Note: the PDK is modified. The flow below ran on IHP SG13G2 with a modified .lib file, in which the cells' delays, pin capacitances and power were randomly rescaled. The results are therefore not those of the original IHP SG13G2. The other PDK files (.lef, .gds, wire RC) are unchanged.

==> src/rtl/hazard_unit_if.sv <==
// ID-stage control bundle between the pipeline front end and the hazard unit.
// The master side drives decoder fields and the EX branch result; the slave side returns enables/flushes.
interface hazard_unit_if #(
  parameter int REG_AW = 4,
  parameter int CNT_W  = 16
);
  logic              id_valid;
  logic [REG_AW-1:0] id_rs1;
  logic [REG_AW-1:0] id_rs2;
  logic              id_uses_rs2;
  logic [REG_AW-1:0] id_rd;
  logic              id_wen;
  logic              id_mem_read;
  logic              id_jump;
  logic              id_jr;
  logic              ex_branch_taken;
  logic              pc_en;
  logic              ifid_en;
  logic              ifid_flush;
  logic              idex_flush;
  logic [CNT_W-1:0]  stall_cnt;

  modport master (
    output id_valid, id_rs1, id_rs2, id_uses_rs2, id_rd, id_wen,
           id_mem_read, id_jump, id_jr, ex_branch_taken,
    input  pc_en, ifid_en, ifid_flush, idex_flush, stall_cnt
  );

  modport slave (
    input  id_valid, id_rs1, id_rs2, id_uses_rs2, id_rd, id_wen,
           id_mem_read, id_jump, id_jr, ex_branch_taken,
    output pc_en, ifid_en, ifid_flush, idex_flush, stall_cnt
  );
endinterface

==> src/rtl/hazard_unit.sv <==
// RAW hazard detection, redirect/jump flush control and a saturating stall counter for the ID stage.
// Define HAZARD_FWD_EN when the datapath forwards: only load-use then stalls.
module hazard_unit #(
  parameter int REG_AW = 4,
  parameter int CNT_W  = 16
) (
  input  logic         clk,
  input  logic         rst,
  hazard_unit_if.slave bus
);

  logic [REG_AW-1:0] ex_rd_q, ex_rd_d;
  logic              ex_wen_q, ex_wen_d;
  logic              ex_jr_q, ex_jr_d;
  logic [REG_AW-1:0] mem_rd_q, mem_rd_d;
  logic              mem_wen_q, mem_wen_d;
  logic [CNT_W-1:0]  stall_cnt_q, stall_cnt_d;
`ifdef HAZARD_FWD_EN
  logic              ex_mem_read_q, ex_mem_read_d;
`endif

  logic hit_ex;
  logic hit_mem;
  logic stall;
  logic redirect;
  logic bubble;

  // r0 is hard-wired zero, so a write to it can never create a dependency.
  assign hit_ex  = ex_wen_q && (ex_rd_q != '0) &&
                   ((ex_rd_q == bus.id_rs1) || (bus.id_uses_rs2 && (ex_rd_q == bus.id_rs2)));
  assign hit_mem = mem_wen_q && (mem_rd_q != '0) &&
                   ((mem_rd_q == bus.id_rs1) || (bus.id_uses_rs2 && (mem_rd_q == bus.id_rs2)));

`ifdef HAZARD_FWD_EN
  assign stall = bus.id_valid && hit_ex && ex_mem_read_q;
`else
  assign stall = bus.id_valid && (hit_ex || hit_mem);
`endif

  assign redirect = bus.ex_branch_taken || ex_jr_q;

  always_comb begin
    bus.pc_en      = 1'b1;
    bus.ifid_en    = 1'b1;
    bus.ifid_flush = 1'b0;
    bus.idex_flush = 1'b0;
    if (!rst) begin
      bus.pc_en      = 1'b0;
      bus.ifid_en    = 1'b0;
      bus.ifid_flush = 1'b1;
      bus.idex_flush = 1'b1;
    end else if (redirect) begin
      // The ID instruction is on the wrong path, so any stall or jump it asks for is moot.
      bus.ifid_flush = 1'b1;
      bus.idex_flush = 1'b1;
    end else if (stall) begin
      bus.pc_en      = 1'b0;
      bus.ifid_en    = 1'b0;
      bus.idex_flush = 1'b1;
    end else if (bus.id_valid && bus.id_jump) begin
      bus.ifid_flush = 1'b1;
    end
  end

  assign bus.stall_cnt = stall_cnt_q;
  assign bubble        = bus.idex_flush || !bus.id_valid;

  always_comb begin
    ex_rd_d     = bubble ? '0   : bus.id_rd;
    ex_wen_d    = bubble ? 1'b0 : bus.id_wen;
    ex_jr_d     = bubble ? 1'b0 : bus.id_jr;
    mem_rd_d    = ex_rd_q;
    mem_wen_d   = ex_wen_q;
    stall_cnt_d = stall_cnt_q;
    if (stall && !redirect && (stall_cnt_q != '1)) begin
      stall_cnt_d = stall_cnt_q + CNT_W'(1);
    end
  end

`ifdef HAZARD_FWD_EN
  always_ff @(posedge clk) begin
    if (!rst) begin
      ex_mem_read_q <= 1'b0;
    end else begin
      ex_mem_read_q <= ex_mem_read_d;
    end
  end

  assign ex_mem_read_d = bubble ? 1'b0 : bus.id_mem_read;
`else
  logic unused_mem_read;
  assign unused_mem_read = bus.id_mem_read;
`endif

  always_ff @(posedge clk) begin
    if (!rst) begin
      ex_rd_q     <= '0;
      ex_wen_q    <= 1'b0;
      ex_jr_q     <= 1'b0;
      mem_rd_q    <= '0;
      mem_wen_q   <= 1'b0;
      stall_cnt_q <= '0;
    end else begin
      ex_rd_q     <= ex_rd_d;
      ex_wen_q    <= ex_wen_d;
      ex_jr_q     <= ex_jr_d;
      mem_rd_q    <= mem_rd_d;
      mem_wen_q   <= mem_wen_d;
      stall_cnt_q <= stall_cnt_d;
    end
  end

endmodule
==> src/flat_wrapper.sv <==
// flat-port wrapper written by rule: the top's interface ports become plain ports
module hazard_unit_flat 
#(
  parameter int REG_AW = 4,
  parameter int CNT_W  = 16
)
  (clk, rst, bus_id_valid, bus_id_rs1, bus_id_rs2, bus_id_uses_rs2, bus_id_rd, bus_id_wen, bus_id_mem_read, bus_id_jump, bus_id_jr, bus_ex_branch_taken, bus_pc_en, bus_ifid_en, bus_ifid_flush, bus_idex_flush, bus_stall_cnt);
  hazard_unit_if #(.REG_AW(REG_AW), .CNT_W(CNT_W)) bus_i ();
  input  logic clk;
  input  logic rst;
  input wire logic [$bits(bus_i.id_valid)-1:0] bus_id_valid;
  input wire logic [$bits(bus_i.id_rs1)-1:0] bus_id_rs1;
  input wire logic [$bits(bus_i.id_rs2)-1:0] bus_id_rs2;
  input wire logic [$bits(bus_i.id_uses_rs2)-1:0] bus_id_uses_rs2;
  input wire logic [$bits(bus_i.id_rd)-1:0] bus_id_rd;
  input wire logic [$bits(bus_i.id_wen)-1:0] bus_id_wen;
  input wire logic [$bits(bus_i.id_mem_read)-1:0] bus_id_mem_read;
  input wire logic [$bits(bus_i.id_jump)-1:0] bus_id_jump;
  input wire logic [$bits(bus_i.id_jr)-1:0] bus_id_jr;
  input wire logic [$bits(bus_i.ex_branch_taken)-1:0] bus_ex_branch_taken;
  output wire logic [$bits(bus_i.pc_en)-1:0] bus_pc_en;
  output wire logic [$bits(bus_i.ifid_en)-1:0] bus_ifid_en;
  output wire logic [$bits(bus_i.ifid_flush)-1:0] bus_ifid_flush;
  output wire logic [$bits(bus_i.idex_flush)-1:0] bus_idex_flush;
  output wire logic [$bits(bus_i.stall_cnt)-1:0] bus_stall_cnt;
  assign bus_i.id_valid = bus_id_valid;
  assign bus_i.id_rs1 = bus_id_rs1;
  assign bus_i.id_rs2 = bus_id_rs2;
  assign bus_i.id_uses_rs2 = bus_id_uses_rs2;
  assign bus_i.id_rd = bus_id_rd;
  assign bus_i.id_wen = bus_id_wen;
  assign bus_i.id_mem_read = bus_id_mem_read;
  assign bus_i.id_jump = bus_id_jump;
  assign bus_i.id_jr = bus_id_jr;
  assign bus_i.ex_branch_taken = bus_ex_branch_taken;
  assign bus_pc_en = bus_i.pc_en;
  assign bus_ifid_en = bus_i.ifid_en;
  assign bus_ifid_flush = bus_i.ifid_flush;
  assign bus_idex_flush = bus_i.idex_flush;
  assign bus_stall_cnt = bus_i.stall_cnt;
  hazard_unit #(.REG_AW(REG_AW), .CNT_W(CNT_W)) u_core (.clk(clk), .rst(rst), .bus(bus_i));
endmodule
==> config.mk <==
export PLATFORM = ihp-sg13g2
export DESIGN_NAME = hazard_unit_flat
export DESIGN_NICKNAME = d
export VERILOG_FILES = /design/src/rtl/hazard_unit_if.sv /design/src/rtl/hazard_unit.sv /design/src/flat_wrapper.sv
export SDC_FILE = /design/constraint.sdc
export NUM_CORES = 1
export LEC_CHECK = 0
export ABC_AREA = 1
export BUFFER_PORTS_ARGS = -buffer_cell sg13g2_buf_2
export CELL_PAD_IN_SITES_DETAIL_PLACEMENT = 0
export CELL_PAD_IN_SITES_GLOBAL_PLACEMENT = 1
export CORE_MARGIN = 22
export CORE_UTILIZATION = 40
export DETAILED_ROUTE_END_ITERATION = 6
export LIB_FILES = /design/modified/sg13g2_stdcell_typ_1p20V_25C.lib
export PLACE_DENSITY_LB_ADDON = 0.25
export RECOVER_POWER = 25
export SYNTH_ARGS = -nofsm -noshare
export SYNTH_HDL_FRONTEND = slang
export SYNTH_SLANG_ARGS = --single-unit
==> constraint.sdc <==
create_clock -name clk -period 1.5 [get_ports clk]
set_input_delay 0.3 -clock clk [delete_from_list [all_inputs] [get_ports clk]]
set_output_delay 0.3 -clock clk [all_outputs]
set_load 0.1 [all_outputs]
==> ihp-sg13g2_excerpts/config.mk <==
# Excerpt of ihp-sg13g2/config.mk
# A value set with ?= is a default, which the design's own settings replace.
export DONT_USE_CELLS += \
sg13g2_lgcp_1 \
sg13g2_sighold \
sg13g2_slgcp_1 \
sg13g2_dfrbp_2
export IO_PLACER_V ?= Metal2
export IO_PLACER_H ?= Metal3
export MIN_ROUTING_LAYER    ?= Metal2
export MAX_ROUTING_LAYER    ?= Metal5
==> ihp-sg13g2_excerpts/tech.lef <==
# Excerpt of ihp-sg13g2/lef/sg13g2_tech.lef
LAYER Metal2
  TYPE ROUTING ;
  DIRECTION VERTICAL ;
  PITCH 0.48 ;
  WIDTH 0.20 ;
END Metal2
LAYER Metal3
  TYPE ROUTING ;
  DIRECTION HORIZONTAL ;
  PITCH 0.42 ;
  WIDTH 0.20 ;
END Metal3
LAYER Metal4
  TYPE ROUTING ;
  DIRECTION VERTICAL ;
  PITCH 0.48 ;
  WIDTH 0.20 ;
END Metal4
LAYER Metal5
  TYPE ROUTING ;
  DIRECTION HORIZONTAL ;
  PITCH 0.42 ;
  WIDTH 0.20 ;
END Metal5
# Excerpt of ihp-sg13g2/lef/sg13g2_stdcell.lef
SITE CoreSite
  CLASS CORE ;
  SIZE 0.48 BY 3.78 ;
END CoreSite
==> ihp-sg13g2_excerpts/setRC.tcl <==
# Excerpt of ihp-sg13g2/setRC.tcl
# Resistance in kohm and capacitance in pF, per um of wire. Final timing uses extracted values instead.
set_layer_rc -layer Metal2 -resistance 2.53519E-03 -capacitance 1.69121E-04
set_layer_rc -layer Metal3 -resistance 1.54329E-03 -capacitance 1.82832E-04
set_layer_rc -layer Metal4 -resistance 6.31424E-04 -capacitance 1.66454E-04
set_layer_rc -layer Metal5 -resistance 6.84051E-04 -capacitance 8.57431E-05
set_wire_rc -signal -resistance 2.07259E-03 -capacitance 1.73072E-04
set_wire_rc -clock -resistance 2.48603E-03 -capacitance 1.44812E-04
==> ihp-sg13g2_excerpts/modified/cells.lib <==
/* Modified .lib (not the original IHP SG13G2 values) */
/* Excerpt of the modified library that the flow read. It holds, for a selection of cell families,
   the type with the most total area after synthesis of the first run. Some cells of the worst setup
   path after layout of the first run are included. Some of that path's arcs have their delay table,
   with only the index points near the path's slews and loads. Of an arc's conditions, only those
   that set its delay on the path are kept. The other tables are samples, cut to their first index
   points. Everything else is left out. */
/* /design/modified/sg13g2_stdcell_typ_1p20V_25C.lib (modified) */
library (sg13g2_stdcell_typ_1p20V_25C) {
  delay_model : table_lookup;
  capacitive_load_unit (1,pf);
  leakage_power_unit : "1pW";
  time_unit : "1ns";
  voltage_unit : "1V";
  nom_voltage : 1.2;
  power_lut_template (POWER_7x7ds1) {
    variable_1 : input_transition_time;
    variable_2 : total_output_net_capacitance;
  }
  lu_table_template (TIMING_DELAY_7x7ds1) {
    variable_1 : input_net_transition;
    variable_2 : total_output_net_capacitance;
  }
  power_lut_template (passive_POWER_7x1ds1) {
    variable_1 : input_transition_time;
  }
  cell (sg13g2_a21oi_1) {
    area : 9.072;
    cell_leakage_power : 103.029;
    pin (Y) {
      direction : "output";
      function : "!((A1*A2)+B1)";
      max_capacitance : 0.3;
      timing () {
        related_pin : "A1";
        timing_sense : negative_unate;
        timing_type : combinational;
        cell_rise (TIMING_DELAY_7x7ds1) {
          index_1 ("0.0186, 0.0966, 0.174");
          index_2 ("0.001, 0.0234, 0.039");
          values ( \
            "0.0394046, 0.150111, 0.225738", \
            "0.0610242, 0.177376, 0.25336", \
            "0.0728587, 0.2003, 0.27725" \
          );
        }
      }
    }
    pin (A1) {
      direction : "input";
      capacitance : 0.00352629;
    }
    pin (A2) {
      direction : "input";
      capacitance : 0.0035679;
    }
    pin (B1) {
      direction : "input";
      capacitance : 0.0033676;
    }
  }
  cell (sg13g2_buf_1) {
    area : 7.2576;
    cell_leakage_power : 100.388;
    pin (X) {
      direction : "output";
      function : "A";
      max_capacitance : 0.3;
    }
    pin (A) {
      direction : "input";
      capacitance : 0.00212759;
    }
  }
  cell (sg13g2_buf_16) {
    area : 45.36;
    pin (X) {
      direction : "output";
      function : "A";
      max_capacitance : 4.8;
      timing () {
        related_pin : "A";
        timing_sense : positive_unate;
        timing_type : combinational;
        cell_rise (TIMING_DELAY_7x7ds1) {
          index_1 ("0.0186, 0.0966, 0.174");
          index_2 ("0.001, 0.3744");
          values ( \
            "0.0632456, 0.146834", \
            "0.105779, 0.190717", \
            "0.133369, 0.220585" \
          );
        }
      }
    }
    pin (A) {
      direction : "input";
      capacitance : 0.0160269;
    }
  }
  cell (sg13g2_dfrbpq_1) {
    area : 48.9888;
    cell_leakage_power : 403.308;
    pin (Q) {
      direction : "output";
      function : "IQ";
      max_capacitance : 0.3;
      timing () {
        related_pin : "CLK";
        timing_sense : non_unate;
        timing_type : rising_edge;
        cell_rise (TIMING_DELAY_7x7ds1) {
          index_1 ("0.0186, 0.0966, 0.174");
          index_2 ("0.001, 0.0234");
          values ( \
            "0.115671, 0.163951", \
            "0.143473, 0.192179", \
            "0.162468, 0.211085" \
          );
        }
      }
    }
    pin (CLK) {
      direction : "input";
      capacitance : 0.00235423;
      internal_power () {
        rise_power (passive_POWER_7x1ds1) {
          index_1 ("0.0186, 0.0966");
          values ( \
            "0.0107154, 0.0103407" \
          );
        }
      }
    }
    pin (D) {
      direction : "input";
      capacitance : 0.00120668;
    }
    pin (RESET_B) {
      direction : "input";
      capacitance : 0.00432366;
    }
    ff (IQ,IQN) {
      clear : "RESET_B'";
      clocked_on : "CLK";
      next_state : "D";
    }
  }
  cell (sg13g2_inv_1) {
    area : 5.4432;
    cell_leakage_power : 54.1828;
    pin (Y) {
      direction : "output";
      function : "!(A)";
      max_capacitance : 0.3;
      timing () {
        related_pin : "A";
        timing_sense : negative_unate;
        timing_type : combinational;
        cell_rise (TIMING_DELAY_7x7ds1) {
          index_1 ("0.0186, 0.0966, 0.174");
          index_2 ("0.001, 0.0234");
          values ( \
            "0.0220042, 0.0908397", \
            "0.0426217, 0.136296", \
            "0.0529215, 0.172302" \
          );
        }
      }
    }
    pin (A) {
      direction : "input";
      capacitance : 0.00240866;
    }
  }
  cell (sg13g2_nand2_1) {
    area : 7.2576;
    cell_leakage_power : 100.745;
    pin (Y) {
      direction : "output";
      function : "!(A*B)";
      max_capacitance : 0.3;
    }
    pin (A) {
      direction : "input";
      capacitance : 0.00294365;
    }
    pin (B) {
      direction : "input";
      capacitance : 0.00303768;
    }
  }
  cell (sg13g2_nand4_1) {
    area : 10.8864;
    pin (Y) {
      direction : "output";
      function : "!(A*B*C*D)";
      max_capacitance : 0.3;
      timing () {
        related_pin : "C";
        timing_sense : negative_unate;
        timing_type : combinational;
        cell_fall (TIMING_DELAY_7x7ds1) {
          index_1 ("0.0186, 0.0966");
          index_2 ("0.001, 0.0234");
          values ( \
            "0.0704788, 0.228831", \
            "0.0933076, 0.255521" \
          );
        }
      }
    }
    pin (A) {
      direction : "input";
      capacitance : 0.00292845;
    }
    pin (B) {
      direction : "input";
      capacitance : 0.00307055;
    }
    pin (C) {
      direction : "input";
      capacitance : 0.00308965;
    }
    pin (D) {
      direction : "input";
      capacitance : 0.00305933;
    }
  }
  cell (sg13g2_nor2_1) {
    area : 7.2576;
    cell_leakage_power : 106.142;
    pin (Y) {
      direction : "output";
      function : "!(A+B)";
      max_capacitance : 0.3;
      timing () {
        related_pin : "A";
        timing_sense : negative_unate;
        timing_type : combinational;
        cell_fall (TIMING_DELAY_7x7ds1) {
          index_1 ("0.0186, 0.0966, 0.174");
          index_2 ("0.001, 0.0234");
          values ( \
            "0.0168485, 0.0513619", \
            "0.0344626, 0.0825755", \
            "0.0445636, 0.106292" \
          );
        }
      }
      internal_power () {
        related_pin : "B";
        rise_power (POWER_7x7ds1) {
          index_1 ("0.0186, 0.0966");
          index_2 ("0.001, 0.0234, 0.039");
          values ( \
            "0.00242614, 0.00287993, 0.00288265", \
            "0.00233554, 0.00260482, 0.0026434" \
          );
        }
      }
    }
    pin (A) {
      direction : "input";
      capacitance : 0.00282783;
    }
    pin (B) {
      direction : "input";
      capacitance : 0.00271473;
    }
  }
  cell (sg13g2_nor2b_1) {
    area : 9.072;
    pin (Y) {
      direction : "output";
      function : "!(A+!B_N)";
      max_capacitance : 0.3;
      timing () {
        related_pin : "A";
        timing_sense : negative_unate;
        timing_type : combinational;
        cell_rise (TIMING_DELAY_7x7ds1) {
          index_1 ("0.0186, 0.0966");
          index_2 ("0.001, 0.0234");
          values ( \
            "0.0236657, 0.112619", \
            "0.0390302, 0.136251" \
          );
        }
      }
    }
    pin (A) {
      direction : "input";
      capacitance : 0.00271884;
    }
    pin (B_N) {
      direction : "input";
      capacitance : 0.00210731;
    }
  }
  cell (sg13g2_o21ai_1) {
    area : 9.072;
    cell_leakage_power : 151.968;
    pin (Y) {
      direction : "output";
      function : "!((A1+A2)*B1)";
      max_capacitance : 0.3;
      timing () {
        related_pin : "A2";
        timing_sense : negative_unate;
        timing_type : combinational;
        cell_rise (TIMING_DELAY_7x7ds1) {
          index_1 ("0.0186, 0.0966");
          index_2 ("0.001, 0.0234");
          values ( \
            "0.0415235, 0.153618", \
            "0.0624072, 0.178914" \
          );
        }
      }
    }
    pin (A1) {
      direction : "input";
      capacitance : 0.00262981;
    }
    pin (A2) {
      direction : "input";
      capacitance : 0.00260567;
    }
    pin (B1) {
      direction : "input";
      capacitance : 0.00250351;
    }
  }
  cell (sg13g2_tiehi) {
    area : 7.2576;
    cell_leakage_power : 42.3883;
    pin (L_HI) {
      direction : "output";
      function : "1";
    }
  }
  cell (sg13g2_xnor2_1) {
    area : 14.5152;
    cell_leakage_power : 144.128;
    pin (Y) {
      direction : "output";
      function : "!(A^B)";
      max_capacitance : 0.3;
      timing () {
        related_pin : "A";
        timing_sense : positive_unate;
        timing_type : combinational;
        when : "B";
        cell_rise (TIMING_DELAY_7x7ds1) {
          index_1 ("0.0186, 0.0966");
          index_2 ("0.001, 0.0234");
          values ( \
            "0.0831343, 0.160629", \
            "0.118457, 0.197075" \
          );
        }
      }
      internal_power () {
        related_pin : "B";
        rise_power (POWER_7x7ds1) {
          index_1 ("0.0186, 0.0966");
          index_2 ("0.001, 0.0234");
          values ( \
            "0.00620463, 0.00617885", \
            "0.00594163, 0.00606459" \
          );
        }
      }
    }
    pin (A) {
      direction : "input";
      capacitance : 0.00489096;
    }
    pin (B) {
      direction : "input";
      capacitance : 0.00442683;
    }
  }
}
The following results are with the modified .lib, not the original.
* Word level (Yosys, flattened, before mapping)
Cells that the tools add are included.
Cells by class: $add $sub $neg 1, eq/ne operators 5, muxes and demuxes 10, bitwise gates (word level) 1, reductions and logical operators 20
Operators by type and width (count):
- $add 16x1->16 const B | 1
- $eq 4x4->1 | 4
- $ne 16x16->1 const B | 1
- $logic_and 1x1->1 | 10
- $mux 1 | 10
- $reduce_bool 4->1 | 2
- $logic_or 1x1->1 | 5
- $logic_not 1->1 | 2
- $reduce_or 2->1 | 1
- $not 1->1 | 1
Word-level totals: register bits after elaboration 27, input bits 21, output and inout port bits 20

* Depth between registers and ports, before layout
Gate-level depths: netlist of the first run.
word-level depth 11, gate-level depth with buffers 13

* Least setup slack after synthesis of the first run
OpenSTA, ideal clock, no wires.
path type input -> output, start input port bus_id_rs1[1], end output port bus_pc_en, arrival time 1.610 ns, required time 1.200 ns, setup slack -0.410 ns, cell stages on the path 8, path through xnor2_1 -> nand4_1 -> nor2b_1 -> nor2b_1 -> nor2_1 -> nor3_1 -> nor2_1 -> buf_1
Between the ends: cells in the longest elaborated chain, start to end 8, elaborated cells between the ends (all ways) 11
Ends and longest elaborated chain:
- from (decl) | line flat_wrapper.sv:12 | input wire logic [$bits(bus_i.id_rs1)-1:0] bus_id_rs1;
- $eq 4x4->1, on equally long branches | line hazard_unit.sv:30, hazard_unit.sv:32
- $logic_or 1x1->1, on equally long branches | line hazard_unit.sv:30, hazard_unit.sv:32
- $logic_and 1x1->1, on equally long branches | line hazard_unit.sv:29, hazard_unit.sv:31
- $logic_or 1x1->1 * | line hazard_unit.sv:37 | assign stall = bus.id_valid && (hit_ex || hit_mem);
- $logic_and 1x1->1 * | line hazard_unit.sv:37
- $mux 1 * (3 in series)
- to (decl) | line flat_wrapper.sv:21 | output wire logic [$bits(bus_i.pc_en)-1:0] bus_pc_en;
Mark *: on every way between the ends. The rest lies on a longest branch, timed or not.

* Final worst setup path of the first run
start register u_core.ex_rd_q[3], end output port bus_idex_flush
Between the ends: cells in the longest elaborated chain, start to end 9, elaborated cells between the ends (all ways) 12
Ends and longest elaborated chain:
- from (decl) | line hazard_unit.sv:12 | logic [REG_AW-1:0] ex_rd_q, ex_rd_d;
- from (signal assigned) | line hazard_unit.sv:104 | ex_rd_q <= ex_rd_d;
- $eq 4x4->1 | line hazard_unit.sv:30 | ((ex_rd_q == bus.id_rs1) || (bus.id_uses_rs2 && (ex_rd_q == bus.id_rs2)));
- $logic_and 1x1->1 | line hazard_unit.sv:30
- $logic_or 1x1->1 | line hazard_unit.sv:30
- $logic_and 1x1->1 * | line hazard_unit.sv:29 | assign hit_ex = ex_wen_q && (ex_rd_q != '0) &&
- $logic_or 1x1->1 * | line hazard_unit.sv:37
- $logic_and 1x1->1 * | line hazard_unit.sv:37
- $mux 1 * | line hazard_unit.sv:56 | end else if (stall) begin
- $mux 1 * | line hazard_unit.sv:52 | end else if (redirect) begin
- $mux 1 * | line hazard_unit.sv:47 | if (!rst) begin
- to (decl) | line flat_wrapper.sv:24 | output wire logic [$bits(bus_i.idex_flush)-1:0] bus_idex_flush;
Marked as above.

* Use of the excerpt's cells after synthesis of the first run
Instances and area:
- dfrbpq_1 | count 27, total area 1322.7 µm²
- nor2_1 | count 45, total area 326.6 µm²
- xnor2_1 | count 12, total area 174.2 µm²
- nor2b_1 | count 19, total area 172.4 µm²
- nand2_1 | count 15, total area 108.9 µm²
- o21ai_1 | count 12, total area 108.9 µm²
- inv_1 | count 19, total area 103.4 µm²
- buf_1 | count 4, total area 29.0 µm²
- nand4_1 | count 2, total area 21.8 µm²
- a21oi_1 | count 2, total area 18.1 µm²
- tiehi | count 1, total area 7.3 µm²
- types not in the excerpt (11) | count 41, total area 464.4 µm²
- total | count 199, total area 2857.6 µm²

* Worst setup path after layout of the first run, arc by arc
Loads are pin plus wire capacitance. Wire resistance can move a delay away from a plain table lookup.
Start of the path: path type register -> output, launch clock arrival 0.2141 ns
Arcs:
- dfrbpq_1 | arc CLK to Q, transitions rise to rise, wire delay to the input 0.0000 ns, input transition 0.0484 ns, fanout 4, output load 0.0233 pF, arc delay 0.1742 ns
- xnor2_1 | arc A to Y, transitions rise to rise, wire delay to the input 0.0006 ns, input transition 0.0746 ns, fanout 1, output load 0.0038 pF, arc delay 0.1184 ns
- nand4_1 | arc C to Y, transitions rise to fall, wire delay to the input 0.0000 ns, input transition 0.0743 ns, fanout 1, output load 0.0040 pF, arc delay 0.1083 ns
- nor2b_1 | arc B_N to Y, transitions fall to fall, wire delay to the input 0.0000 ns, input transition 0.0777 ns, fanout 1, output load 0.0055 pF, arc delay 0.0638 ns
- nor2b_1 | arc A to Y, transitions fall to rise, wire delay to the input 0.0001 ns, input transition 0.0235 ns, fanout 1, output load 0.0044 pF, arc delay 0.0382 ns
- nor2_1 | arc A to Y, transitions rise to fall, wire delay to the input 0.0000 ns, input transition 0.0361 ns, fanout 5, output load 0.0220 pF, arc delay 0.0558 ns
- o21ai_1 | arc A2 to Y, transitions fall to rise, wire delay to the input 0.0002 ns, input transition 0.0528 ns, fanout 1, output load 0.0182 pF, arc delay 0.1379 ns
- buf_16 | arc A to X, transitions rise to rise, wire delay to the input 0.0002 ns, input transition 0.1475 ns, fanout 1, output load 0.1030 pF, arc delay 0.1469 ns
At the end point: arrival time 1.0603 ns, required time 1.2000 ns, setup slack 0.1397 ns

The following results are with the modified .lib, not the original.
==> metrics.md, run 1 <==
| Metric | Value |
|---|---|
| Status | `completed` |
| Area taken by flip-flops and latches | `1323 um2` |
| Buffer levels on the longest clock path | `2` |
| Total count of hold-check failures in the final report | `0` |
| Cells on worst reg2reg path | `9` |
| Setup slack, reg-to-reg | `0.21 ns` |
| Nets | `296` |
| Number of resized instances in the post-cts repair step | `0` |
| Required time worst endpoint | `1.20 ns` |
| Launch instance of the worst register-to-register path | `u_core.bus.stall_cnt[0]` |
| # fillers | `446` |
| Worst-path fanout max | `5` |
| Post-route minimum period | `1.360 ns` |
| Number of buffers added by the clock tree synthesis step | `5` |
| Number of distinct library cell variants in the gate-level netlist after synthesis | `22` |
| Number of I/O pins | `41` |
| Commonest non-fill, non-tap cell in the layout | `nor2_1` |
| Flip-flop cell with the highest count after synthesis | `dfrbpq_1` |
| Setup repair bufs after CTS | `0` |
| Largest stage delay on the critical path | `0.17 ns` |
| Cell with the most instances on the worst path | `nor2b_1` |
| Post-CTS clock slew at the launch and capture registers of the worst setup and hold paths | `0.05 ns` |
| Max Transition Viols Final | `0` |
| Max-fanout violation count | `0` |
| Endpoint of the worst-slack reg-to-reg timing path | `u_core.bus.stall_cnt[5]` |
| Global-route wire length before repair | `8.452 mm` |
| Total negative setup slack | `0 ns` |
| Crit Path Class | `reg -> out` |
| Overall die area | `16,520 um2` |
| Overall via count from detail_route | `1,335` |
| Worst slew margin relative to its limit | `0.8087` |
| Cts hold-fix bufs | `0` |
| Chip Height | `128.5 um` |
| CP Launch Type | `register` |
| CTS sink count | `27` |
| Wire length reported by the detailed router | `5.297 mm` |
| Cell area after technology mapping | `2858 um2` |
| Lkg Pwr | `170.6 nW` |
| Final setup violating endpoints | `0` |
| Commonest non-fill, non-tap cells in the layout | `nor2_1 (44), buf_2 (31), dfrbpq_1 (27), tiehi (27)` |
| Clock tree from TritonCTS | `done` |
| Count of mapped cells out of synthesis | `199` |
| Maximum clock rate | `0.7352 GHz` |
| Average routed wire per standard cell | `19.33 um` |
| Number of buffer and inverter stages on the critical path | `1` |
| Initial antenna violation count | `0` |
| Total global-route track usage | `0.04684` |
| Area growth from synthesis to layout | `27.43%` |
| CTS H-tree lvls | `2` |
| Cell with the largest stage delay on the worst path | `dfrbpq_1` |
| Sequential fraction of the synthesis area | `0.4629` |
| Worst setup EP type | `primary output` |
| Port bufs | `39` |
| Initial core utilization | `0.4091` |
| DIE WIDTH | `128.5 um` |
| Min-Delay Path Class | `in -> reg` |
| Post-Route Hold Slack | `0.2085 ns` |
| Tap cells | `0` |
| Final antenna-violating net count | `0` |
| Fraction of layout instances using a drive strength above 1 | `0.1788` |
| Number of rows created at floorplan | `22` |
| Per-instance average area after synthesis | `14.36 um2` |
| Launching element of the worst setup path | `u_core.ex_rd_q[3]` |
| Count of antenna diodes in the layout | `0` |
| # Max-Cap Violations | `0` |
| Area of the core region | `6985 um2` |
| Capturing element of the worst setup path | `bus_idex_flush` |
| Clock latency reported for the late side of the worst-skew pair | `0.22 ns` |
| Total stage count of the critical path | `7` |
| Worst-case clock skew | `0.005742 ns` |
| RSZ-0062 raised after global routing | `no` |
| Weighted congestion at the end of routability-driven global placement | `0.5022` |
| CP top delay family | `simple AND/OR/NAND/NOR gates` |
| Transition time at the pin with the least slew margin | `0.4797 ns` |
| PwrDens | `364.5 nW/um2` |
| Vias per std cell | `4.872` |
| Violation count after the first detailed-routing iteration | `39` |
| Half-perimeter wire length after placement | `4.337 mm` |
| Worst IR Drop VDD | `0.005522 V` |
| Post-detailed-route DRC marker count | `0` |
| Clock root cell | `buf_4` |
| Synthesis Warnings | `1` |
| Pin count of the biggest net entering global routing | `9` |
| Final clock period utilization by the worst path | `0.9068` |
| Data arrival at the endpoint of the critical path | `1.06 ns` |
| Detailed-router iteration count before antenna repair | `6` |
| Post-synthesis sequential element count | `27` |
| Multi-input logic area | `1368 um2` |
| Overflow after GRT | `0` |
| Critical path, cell by cell | `xnor2_1, nand4_1, nor2b_1, nor2b_1, nor2_1, o21ai_1, buf_16` |
| Vias in the first global route | `1,479` |
-- worst min-delay path by stage --
stage / startpoint / slack (ns) / cells after the start / endpoint
2_1_floorplan: u_core.ex_wen_q / 0.19 / 2 / u_core.mem_wen_q
3_3_place_gp: u_core.bus.stall_cnt[4] / 0.21 / 2 / u_core.bus.stall_cnt[4]
3_5_place_dp: u_core.ex_wen_q / 0.21 / 2 / u_core.mem_wen_q
4_1_cts: bus_id_jr / 0.20 / 2 / u_core.ex_jr_q
5_1_grt: bus_id_jr / 0.19 / 2 / u_core.ex_jr_q
6_report: bus_id_jr / 0.21 / 2 / u_core.ex_jr_q
-- metal layers --
metal,wire (um),vias up,global-route usage
Metal4,52,0,0
Metal3,2421,15,0.07918
Metal5,0,-,0
Metal2,2823,543,0.1122
Metal1,-,777,-
-- area by class of cell --
| class | instances | share of cell area |
|---|---|---|
| Clock buffer | 6 | 0.02242 |
| Inverter | 21 | 0.03239 |
| Multi-Input combinational cell | 145 | 0.3757 |
| Sequential cell | 27 | 0.3632 |
| Tie cell | 27 | 0.05381 |
| Timing Repair Buffer | 48 | 0.1525 |
-- flip-flops by register name, indices dropped and copies added (netlist names) --
register              count
u_core.bus.stall_cnt     16
u_core.ex_rd_q            4
u_core.mem_rd_q           4
u_core.ex_jr_q            1
u_core.ex_wen_q           1
u_core.mem_wen_q          1
-- where the power goes --
part / switching (mW) / internal [mW]
registers: 0.00322 / 0.947
clock network: 0.139 / 0.129
logic: 0.0571 / 0.0519
-- kinds of logic (layout without fill, tap and decap cells) --
kind of cell,Yosys count,after routing,synth area share
AOI/OAI and AO/OA,15,15,0.04824
DFF,27,27,0.4629
buffers and inverters,26,75,0.05968
and+or+nand+nor,113,113,0.3403
xor gates and xnor gates,17,17,0.08635
other,1,27,0.002540
-- through the flow --
step	instance area [um2]	total power [mW]	worst slack (ns)	util	std cells
floorplan	3065	1.025	0.01113	-	225
CTS	3647	1.339	0.07714	0.5221	273
global route	3642	1.368	0.01265	0.5213	274
detailed placement	3565	1.073	0.1148	0.5104	267
finish	3642	1.327	0.1397	0.5213	274
global placement	3565	1.073	0.1144	0.5104	267
-- cell usage after synthesis (2+ instances only) --
cell type,instances,share of area
nor4_2,3,0.023
nor4_1,3,0.011
inv_2,2,0.0051
xor2_1,5,0.025
nor2b_1,19,0.060
nor3_1,15,0.048
nand2b_1,3,0.0095
dfrbpq_1,27,0.46
a21oi_1,2,0.0063
buf_1,4,0.010
nand2_1,15,0.038
nand4_1,2,0.0076
xnor2_1,12,0.061
inv_1,19,0.036
nand3_1,6,0.019
nor2_1,45,0.11
o21ai_1,12,0.038
Note: power is estimated with default switching activity, not from simulation.
==> run 2: changes to the inputs <==
Settings changed: REMOVE_ABC_BUFFERS set to 1.
Clock period 1.5 ns to 1.6 ns, I/O delays scaled along.
The following results are with the modified .lib, not the original.
==> run 2 against run 1 <==
Critical path depth rose by 1. Sequential share of layout area grew 0.83 points. Power is 6.6% lower. Cell area decreased by 2.2%. Routed wire length is 2.0% higher. Largest cell class unchanged. Via count up 0.37%. Clock skew shrank 0.0016 ns. Core utilization is 1.2 points lower. Cell count did not move. Register-to-register slack gained 0.06 ns. Global-route usage is 0.22 points higher. Die area unchanged.
==> metrics.md, run 2 (synthesis gave the netlist of run 1 again) <==
| Metric | Value |
|---|---|
| Status | `completed` |
| Clock tree from TritonCTS | `done` |
| Sw frac | `0.1531 (+0.002779)` |
| Logic pwr share | `0.075 (-0.007)` |
| Commonest non-fill, non-tap cell in the layout | `nor2_1` |
| CTS H-tree lvls | `2 (unchanged)` |
| Required time worst endpoint | `1.28 ns (+0.08 ns)` |
| Clock root cell | `buf_4` |
| Area growth from synthesis to layout | `24.57%` |
| Final setup violating endpoints | `0 (unchanged)` |
| Cell with the largest stage delay on the worst path | `buf_2` |
| DIE WIDTH | `128.5 um (unchanged)` |
| Count of antenna diodes in the layout | `0 (unchanged)` |
| Cell-internal power | `1.049 mW (-6.9%)` |
| Critical path, cell by cell | `xnor2_1, nand4_1, nor2b_1, nor2b_1, nor2_1, nand3_1, nand2_1, buf_2` |
| Tap cells | `0 (unchanged)` |
| Vias per std cell | `4.891 (+0.37%)` |
| Area of the core region | `6985 um2 (unchanged)` |
| Initial core utilization | `0.4091 (unchanged)` |
| Post-CTS clock slew at the launch and capture registers of the worst setup and hold paths | `0.05 ns (about the same)` |
| Cts hold-fix bufs | `0 (unchanged)` |
| CTS sink count | `27 (unchanged)` |
| Fraction of layout instances using a drive strength above 1 | `0.1715 (-0.007299)` |
| Total global-route track usage | `0.04899 (+0.002152)` |
| Average routed wire per standard cell | `19.72 um (+2.0%)` |
| CP Launch Type | `register` |
| Overflow after GRT | `0 (unchanged)` |
| Max reg flops | `16 (unchanged)` |
| Vias in the first global route | `1,452 (-1.8%)` |
| Worst setup EP type | `primary output` |
| Number of I/O pins | `41 (unchanged)` |
| Fraction of power consumed by sequential logic | `0.719 (+0.003)` |
| Post-route minimum period | `1.437 ns` |
| RSZ-0062 raised after global routing | `no` |
| Final core utilization | `0.5096 (-0.01169)` |
| Initial antenna violation count | `0 (unchanged)` |
| Setup repair bufs after CTS | `0 (unchanged)` |
| Area after DPL | `3487 um2 (-2.2%)` |
| Pin count of the biggest net entering global routing | `9 (unchanged)` |
| Overall via count from detail_route | `1,340 (+0.37%)` |
| Part of the total power dissipated in the clock network | `0.206 (+0.004)` |
| Worst IR Drop VDD | `0.002239 V (-59%)` |
| Largest stage delay on the critical path | `0.24 ns (+0.07 ns)` |
| Max-fanout violation count | `0 (unchanged)` |
| PwrDens | `348.1 nW/um2 (-4.5%)` |
| Overall die area | `16,520 um2 (unchanged)` |
| Global-route wire length before repair | `8.575 mm (+1.5%)` |
| Max Transition Viols Final | `0 (unchanged)` |
| Lkg Pwr | `173.0 nW (+1.4%)` |
| Cell with the most instances on the worst path | `nor2b_1` |
| Data arrival at the endpoint of the critical path | `1.12 ns (+0.06 ns)` |
| Total count of hold-check failures in the final report | `0 (unchanged)` |
| Wire length reported by the detailed router | `5.402 mm (+2.0%)` |
| Commonest non-fill, non-tap cells in the layout | `nor2_1 (44), buf_2 (32), dfrbpq_1 (27), tiehi (27)` |
| Half-perimeter wire length after placement | `4.389 mm (+1.2%)` |
| Final clock period utilization by the worst path | `0.8981` |
| Min-Delay Path Class | `reg -> reg` |
| Number of buffers added by the clock tree synthesis step | `5 (unchanged)` |
| Number of rows created at floorplan | `22 (unchanged)` |
| Fin area | `3560 um2 (-2.2%)` |
| # Max-Cap Violations | `0 (unchanged)` |
| Worst-case clock skew | `0.004100 ns (-0.001642 ns)` |
| Violation count after the first detailed-routing iteration | `36 (-7.7%)` |
| Final antenna-violating net count | `0 (unchanged)` |
| Crit Path Class | `reg -> out` |
| Transition time at the pin with the least slew margin | `0.4746 ns (-0.005071 ns)` |
| Buffer levels on the longest clock path | `2 (unchanged)` |
| Chip Height | `128.5 um (unchanged)` |
| Nets | `296 (unchanged)` |
| Clock latency reported for the late side of the worst-skew pair | `0.23 ns (about the same)` |
| Worst-path fanout max | `5 (unchanged)` |
| Post-detailed-route DRC marker count | `0 (unchanged)` |
| Detailed-router iteration count before antenna repair | `4 (-2)` |
| Maximum clock rate | `0.6959 GHz` |
| Weighted congestion at the end of routability-driven global placement | `0.4877 (-2.9%)` |
| Worst slew margin relative to its limit | `0.8107 (+0.002022)` |
| NetSw | `0.1897 mW (-4.9%)` |
| Port bufs | `39 (unchanged)` |
| Number of resized instances in the post-cts repair step | `0 (unchanged)` |
-- run 2: metrics by stage --
step	power, mW	setup TNS [ns]	cells	setup slack (ns)	hold WS (ns)
floorplan	0.9575	-0.4364	220	-0.2182	0.1906
global placement	0.9966	0	268	0.1205	0.2088
detailed placement	0.9975	0	268	0.1110	0.2051
CTS	1.251	0	274	0.09276	0.2084
global route	1.285	0	274	0.004210	0.1893
finish	1.239	0	274	0.1631	0.2087
-- run 2: power by group through the flow --
| stage | Combinational [mW] | Clock [mW] | Sequential [mW] |
|---|---|---|---|
| floorplan | 0.0537 | 0 | 0.904 |
| global placement | 0.0919 | 0 | 0.905 |
| detailed placement | 0.0927 | 0 | 0.905 |
| CTS | 0.0931 | 0.267 | 0.890 |
| global route | 0.102 | 0.294 | 0.889 |
| finish | 0.0931 | 0.255 | 0.891 |
-- run 2: worst paths after layout --
check | cells after the start | slack, ns | end | from
worst min-delay path | 2 | 0.21 | u_core.mem_wen_q | u_core.ex_wen_q
worst max register to register | 9 | 0.27 | u_core.bus.stall_cnt[4] | u_core.bus.stall_cnt[0]
worst min register to register | 2 | 0.21 | u_core.mem_wen_q | u_core.ex_wen_q
worst max-delay path | 8 | 0.16 | bus_ifid_flush | u_core.ex_rd_q[3]
-- run 2: critical path: cells and delay by family (launching register included) --
family | cells | cell delay (ns)
flops | 1 | 0.17
simple gates | 6 | 0.36
xor+xnor | 1 | 0.12
buf+inv | 1 | 0.24
-- run 2: metal layers --
metal / GRT usage / vias up / routed length, um
Metal3: 0.07168 / 14 / 2308
Metal4: 0 / 0 / 81
Metal2: 0.1322 / 547 / 3012
Metal1: - / 779 / -
Metal5: 0 / - / 0
-- run 2: area by class of cell --
type | instances | area, um2
fill | 436 | 3426
multi-input combinational | 145 | 1361
sequential | 27 | 1323
timing repair buffer | 48 | 480.8
tie | 27 | 196.0
inverter | 21 | 117.9
clock buffer | 6 | 81.65
==> run 3: changes to the inputs <==
Settings changed: ABC_AREA 1 to unset, GPL_TIMING_DRIVEN set to 0.
The following results are with the modified .lib, not the original.
==> run 3 against run 2 <==
First-iteration DRC count increased by 75%. Fmax decreased by 5.7%. Routed wire length increased by 16%. Sequential share of layout area decreased by 2.4 points. Global-route usage increased by 0.18 points. Critical path type is now in -> out.
==> metrics.md, run 3 <==
| Metric | Value |
|---|---|
| Status | `completed` |
| Launch instance of the worst register-to-register path | `u_core.mem_rd_q[3]` |
| Most common cell in the netlist | `and2_1` |
| Average routed wire per standard cell | `24.12 um (+22%)` |
| Post-synthesis sequential element count | `27 (unchanged)` |
| Cells on worst reg2reg path | `7 (-2)` |
| Area of the core region | `7804 um2 (+12%)` |
| Global-route wire length before repair | `10.00 mm (+17%)` |
| CTS sink count | `27 (unchanged)` |
| Number of I/O pins | `41 (unchanged)` |
| Final antenna-violating net count | `0 (unchanged)` |
| Multi-input logic area | `1608 um2 (+18%)` |
| Overflow after GRT | `0 (unchanged)` |
| Overall die area | `17,960 um2 (+8.7%)` |
| Hold path startpoint | `u_core.ex_wen_q` |
| Max-fanout violation count | `0 (unchanged)` |
| Commonest non-fill, non-tap cell in the layout | `buf_2` |
| Cell area after technology mapping | `3241 um2 (+13%)` |
| Max reg flops | `16 (unchanged)` |
| Total global-route track usage | `0.05075 (+0.001763)` |
| Final setup violating endpoints | `0 (unchanged)` |
| Synthesis Warnings | `1 (unchanged)` |
| # Max-Cap Violations | `0 (unchanged)` |
| Clock root cell | `buf_4` |
| Endpoint of the worst-slack reg-to-reg timing path | `u_core.bus.stall_cnt[3]` |
| Lkg Pwr | `202.5 nW (+17%)` |
| Area after DPL | `3632 um2 (+4.2%)` |
| Fraction of layout instances using a drive strength above 1 | `0.2239 (+0.05241)` |
| PwrDens | `330.0 nW/um2 (-5.2%)` |
| Wire length reported by the detailed router | `6.247 mm (+16%)` |
| Final clock period utilization by the worst path | `0.9522 (+0.05407)` |
| Commonest cells in the netlist | `and2_1 (28), dfrbpq_1 (27), nor2_1 (19), xor2_1 (16), mux2_1 (15)` |
| Post-detailed-route DRC marker count | `0 (unchanged)` |
| Tap cells | `0 (unchanged)` |
| Maximum clock rate | `0.6564 GHz (-5.7%)` |
| Vias in the first global route | `1,557 (+7.2%)` |
| Number of distinct library cell variants in the gate-level netlist after synthesis | `31 (+41%)` |
| Min-Delay Path Class | `reg -> reg` |
| Required time worst endpoint | `1.28 ns (about the same)` |
| Violation count after the first detailed-routing iteration | `63 (+75%)` |
| Area taken by flip-flops and latches | `1323 um2 (unchanged)` |
| Transition time at the pin with the least slew margin | `0.4761 ns (+0.001433 ns)` |
| Post-layout worst setup margin | `0.07654 ns (-0.08652 ns)` |
| Worst setup EP type | `primary output` |
| Number of cells after detailed placement | `254 (-5.2%)` |
| Fin area | `3807 um2 (+6.9%)` |
| Clock latency reported for the late side of the worst-skew pair | `0.23 ns (about the same)` |
| CP Launch Type | `primary input` |
| Worst slew margin relative to its limit | `0.8101 (about the same)` |
| Count of antenna diodes in the layout | `0 (unchanged)` |
| Half-perimeter wire length after placement | `4.921 mm (+12%)` |
| Worst-case clock skew | `0.008167 ns (+0.004067 ns)` |
| # fillers | `481 (+10%)` |
| DIE WIDTH | `134.0 um (+4.3%)` |
| Launching element of the worst setup path | `bus_id_rs1[2]` |
| Per-instance average area after synthesis | `17.52 um2 (+22%)` |
| Commonest non-fill, non-tap cells in the layout | `buf_2 (30), and2_1 (28), dfrbpq_1 (27), tiehi (27), nor2_1 (19)` |
| Post-synth top area share | `0.4082 (-0.05468)` |
| Buffer levels on the longest clock path | `2 (unchanged)` |
| Initial antenna violation count | `0 (unchanged)` |
| Overall via count from detail_route | `1,363 (+1.7%)` |
| CTS H-tree lvls | `2 (unchanged)` |
| Number of rows created at floorplan | `23 (+4.5%)` |
| Detailed-router iteration count before antenna repair | `4 (unchanged)` |
| Count of mapped cells out of synthesis | `185 (-7.0%)` |
| Crit Path Class | `in -> out` |
| Hold-critical path depth | `2 (unchanged)` |
| Initial core utilization | `0.4153 (+0.006161)` |
| Weighted congestion at the end of routability-driven global placement | `0.5004 (+2.6%)` |
| Post-CTS clock slew at the launch and capture registers of the worst setup and hold paths | `0.05 ns (about the same)` |
| Sequential fraction of the synthesis area | `0.4082 (-0.05468)` |
| Area growth from synthesis to layout | `17.47%` |
| Synth area leader | `dfrbpq_1` |
| Total count of hold-check failures in the final report | `0 (unchanged)` |
| Number of buffers added by the clock tree synthesis step | `5 (unchanged)` |
| Cell Count, Final, Fillers Out | `259 (-5.5%)` |
| Total negative setup slack | `0 ns (unchanged)` |
| Nets | `281 (-5.1%)` |
| Capturing element of the worst setup path | `bus_ifid_flush` |
| Worst IR Drop VDD | `0.002687 V (+20%)` |
| Post-placement setup slack | `-0.3060 ns (-0.4170 ns)` |
| Port bufs | `39 (unchanged)` |
| Data arrival at the endpoint of the critical path | `1.20 ns (+0.08 ns)` |
| Max Transition Viols Final | `0 (unchanged)` |
| Setup slack, reg-to-reg | `0.20 ns (-0.07 ns)` |
| Chip Height | `134.0 um (+4.3%)` |
| Flip-flop cell with the highest count after synthesis | `dfrbpq_1` |
| Clock tree from TritonCTS | `done` |
| Post-route minimum period | `1.523 ns (+0.08652 ns)` |
| Cts hold-fix bufs | `0 (unchanged)` |
| Pin count of the biggest net entering global routing | `9 (unchanged)` |
| RSZ-0062 raised after global routing | `no` |
| Sum of Metal4 wire segment lengths after detailed routing | `24 um (-70%)` |
| Metal3 WL post-DR | `2.796 mm (+21%)` |
| Vias per std cell | `5.263 (+7.6%)` |
| DRT Metal2 WL | `3.426 mm (+14%)` |
| Main area contributors after synthesis | `dfrbpq_1 (41%), mux2_1 (8.4%), and2_1 (7.8%)` |
| Worst-path fanout max | `4 (-1)` |
==> run 3: cell count changes after synthesis, sizes merged, moves of 10 or more <==
cell / delta
a21oi: +10
and2: +28
inv: -14
mux2: +15
nand2: -10
nor2: -26
nor2b: -19
nor3: -14
o21ai: -11
xnor2: -12
xor2: +11
==> run 3: routing by layer <==
metal   track usage  part of all wire  vias to the layer above
Metal5            0                 0                        -
Metal3      0.08062              0.45                        8
Metal1            -                 -                      787
Metal4            0            0.0038                        0
Metal2       0.1284              0.55                      568
==> run 3: kinds of logic (layout without fill, tap and decap cells) <==
family                 count (synthesis)  after routing  synth area share
buffers and inverters                 19             67           0.09519
flip-flops                            27             27            0.4082
XOR/XNOR                              16             16           0.07167
AND/OR/NAND/NOR                       83             83            0.2424
multiplexers                          15             15           0.08399
AO/OA/AOI/OAI                         24             24           0.09628
other                                  1             27          0.002240
==> run 3: worst min-delay path by stage <==
stage / slack (ns) / end
final: 0.22 / u_core.mem_wen_q
after global routing: 0.21 / u_core.ex_rd_q[0]
after CTS: 0.22 / u_core.ex_jr_q
after detailed placement: 0.21 / u_core.mem_wen_q
after global placement: 0.21 / u_core.mem_wen_q
after floorplan: 0.20 / u_core.mem_wen_q
==> run 3: timing repair <==
action,4_1_cts,5_1_grt
resized for setup,5,13
setup buffers,0,0
pin swaps,0,1
endpoints found under the setup margin,4,4
cloned,0,0
==> run 3: through the flow <==
step / total power [mW] / utilization / hold slack [ns]
detailed placement: 0.9991 / 0.4655 / 0.2138
finish: 1.256 / 0.4878 / 0.2154
global route: 1.296 / 0.4878 / 0.2074
global placement: 0.9941 / 0.4506 / 0.2095
floorplan: 0.9589 / - / 0.1990
CTS: 1.262 / 0.4776 / 0.2184
==> run 3: area by class of cell <==
cell class / count / area share
repair buffers: 54 / 0.1463
inverters: 7 / 0.01096
tie cells: 27 / 0.05148
multi-input cells: 138 / 0.4223
clock buffers: 6 / 0.02145
flip-flops and latches: 27 / 0.3475
==> run 3: report_power, final <==
part           switching [mW]  internal [mW]
Sequential            0.00332          0.887
Clock                   0.140          0.121
Combinational          0.0638         0.0406
Total                   0.207           1.05
==> run 3: worst max-delay path, stage by stage <==
cell	delay [ns]
buf_2	0.08
xor2_1	0.15
nor4_2	0.05
a22oi_1	0.14
buf_8	0.14
nand2_1	0.07
o21ai_1	0.11
buf_8	0.15
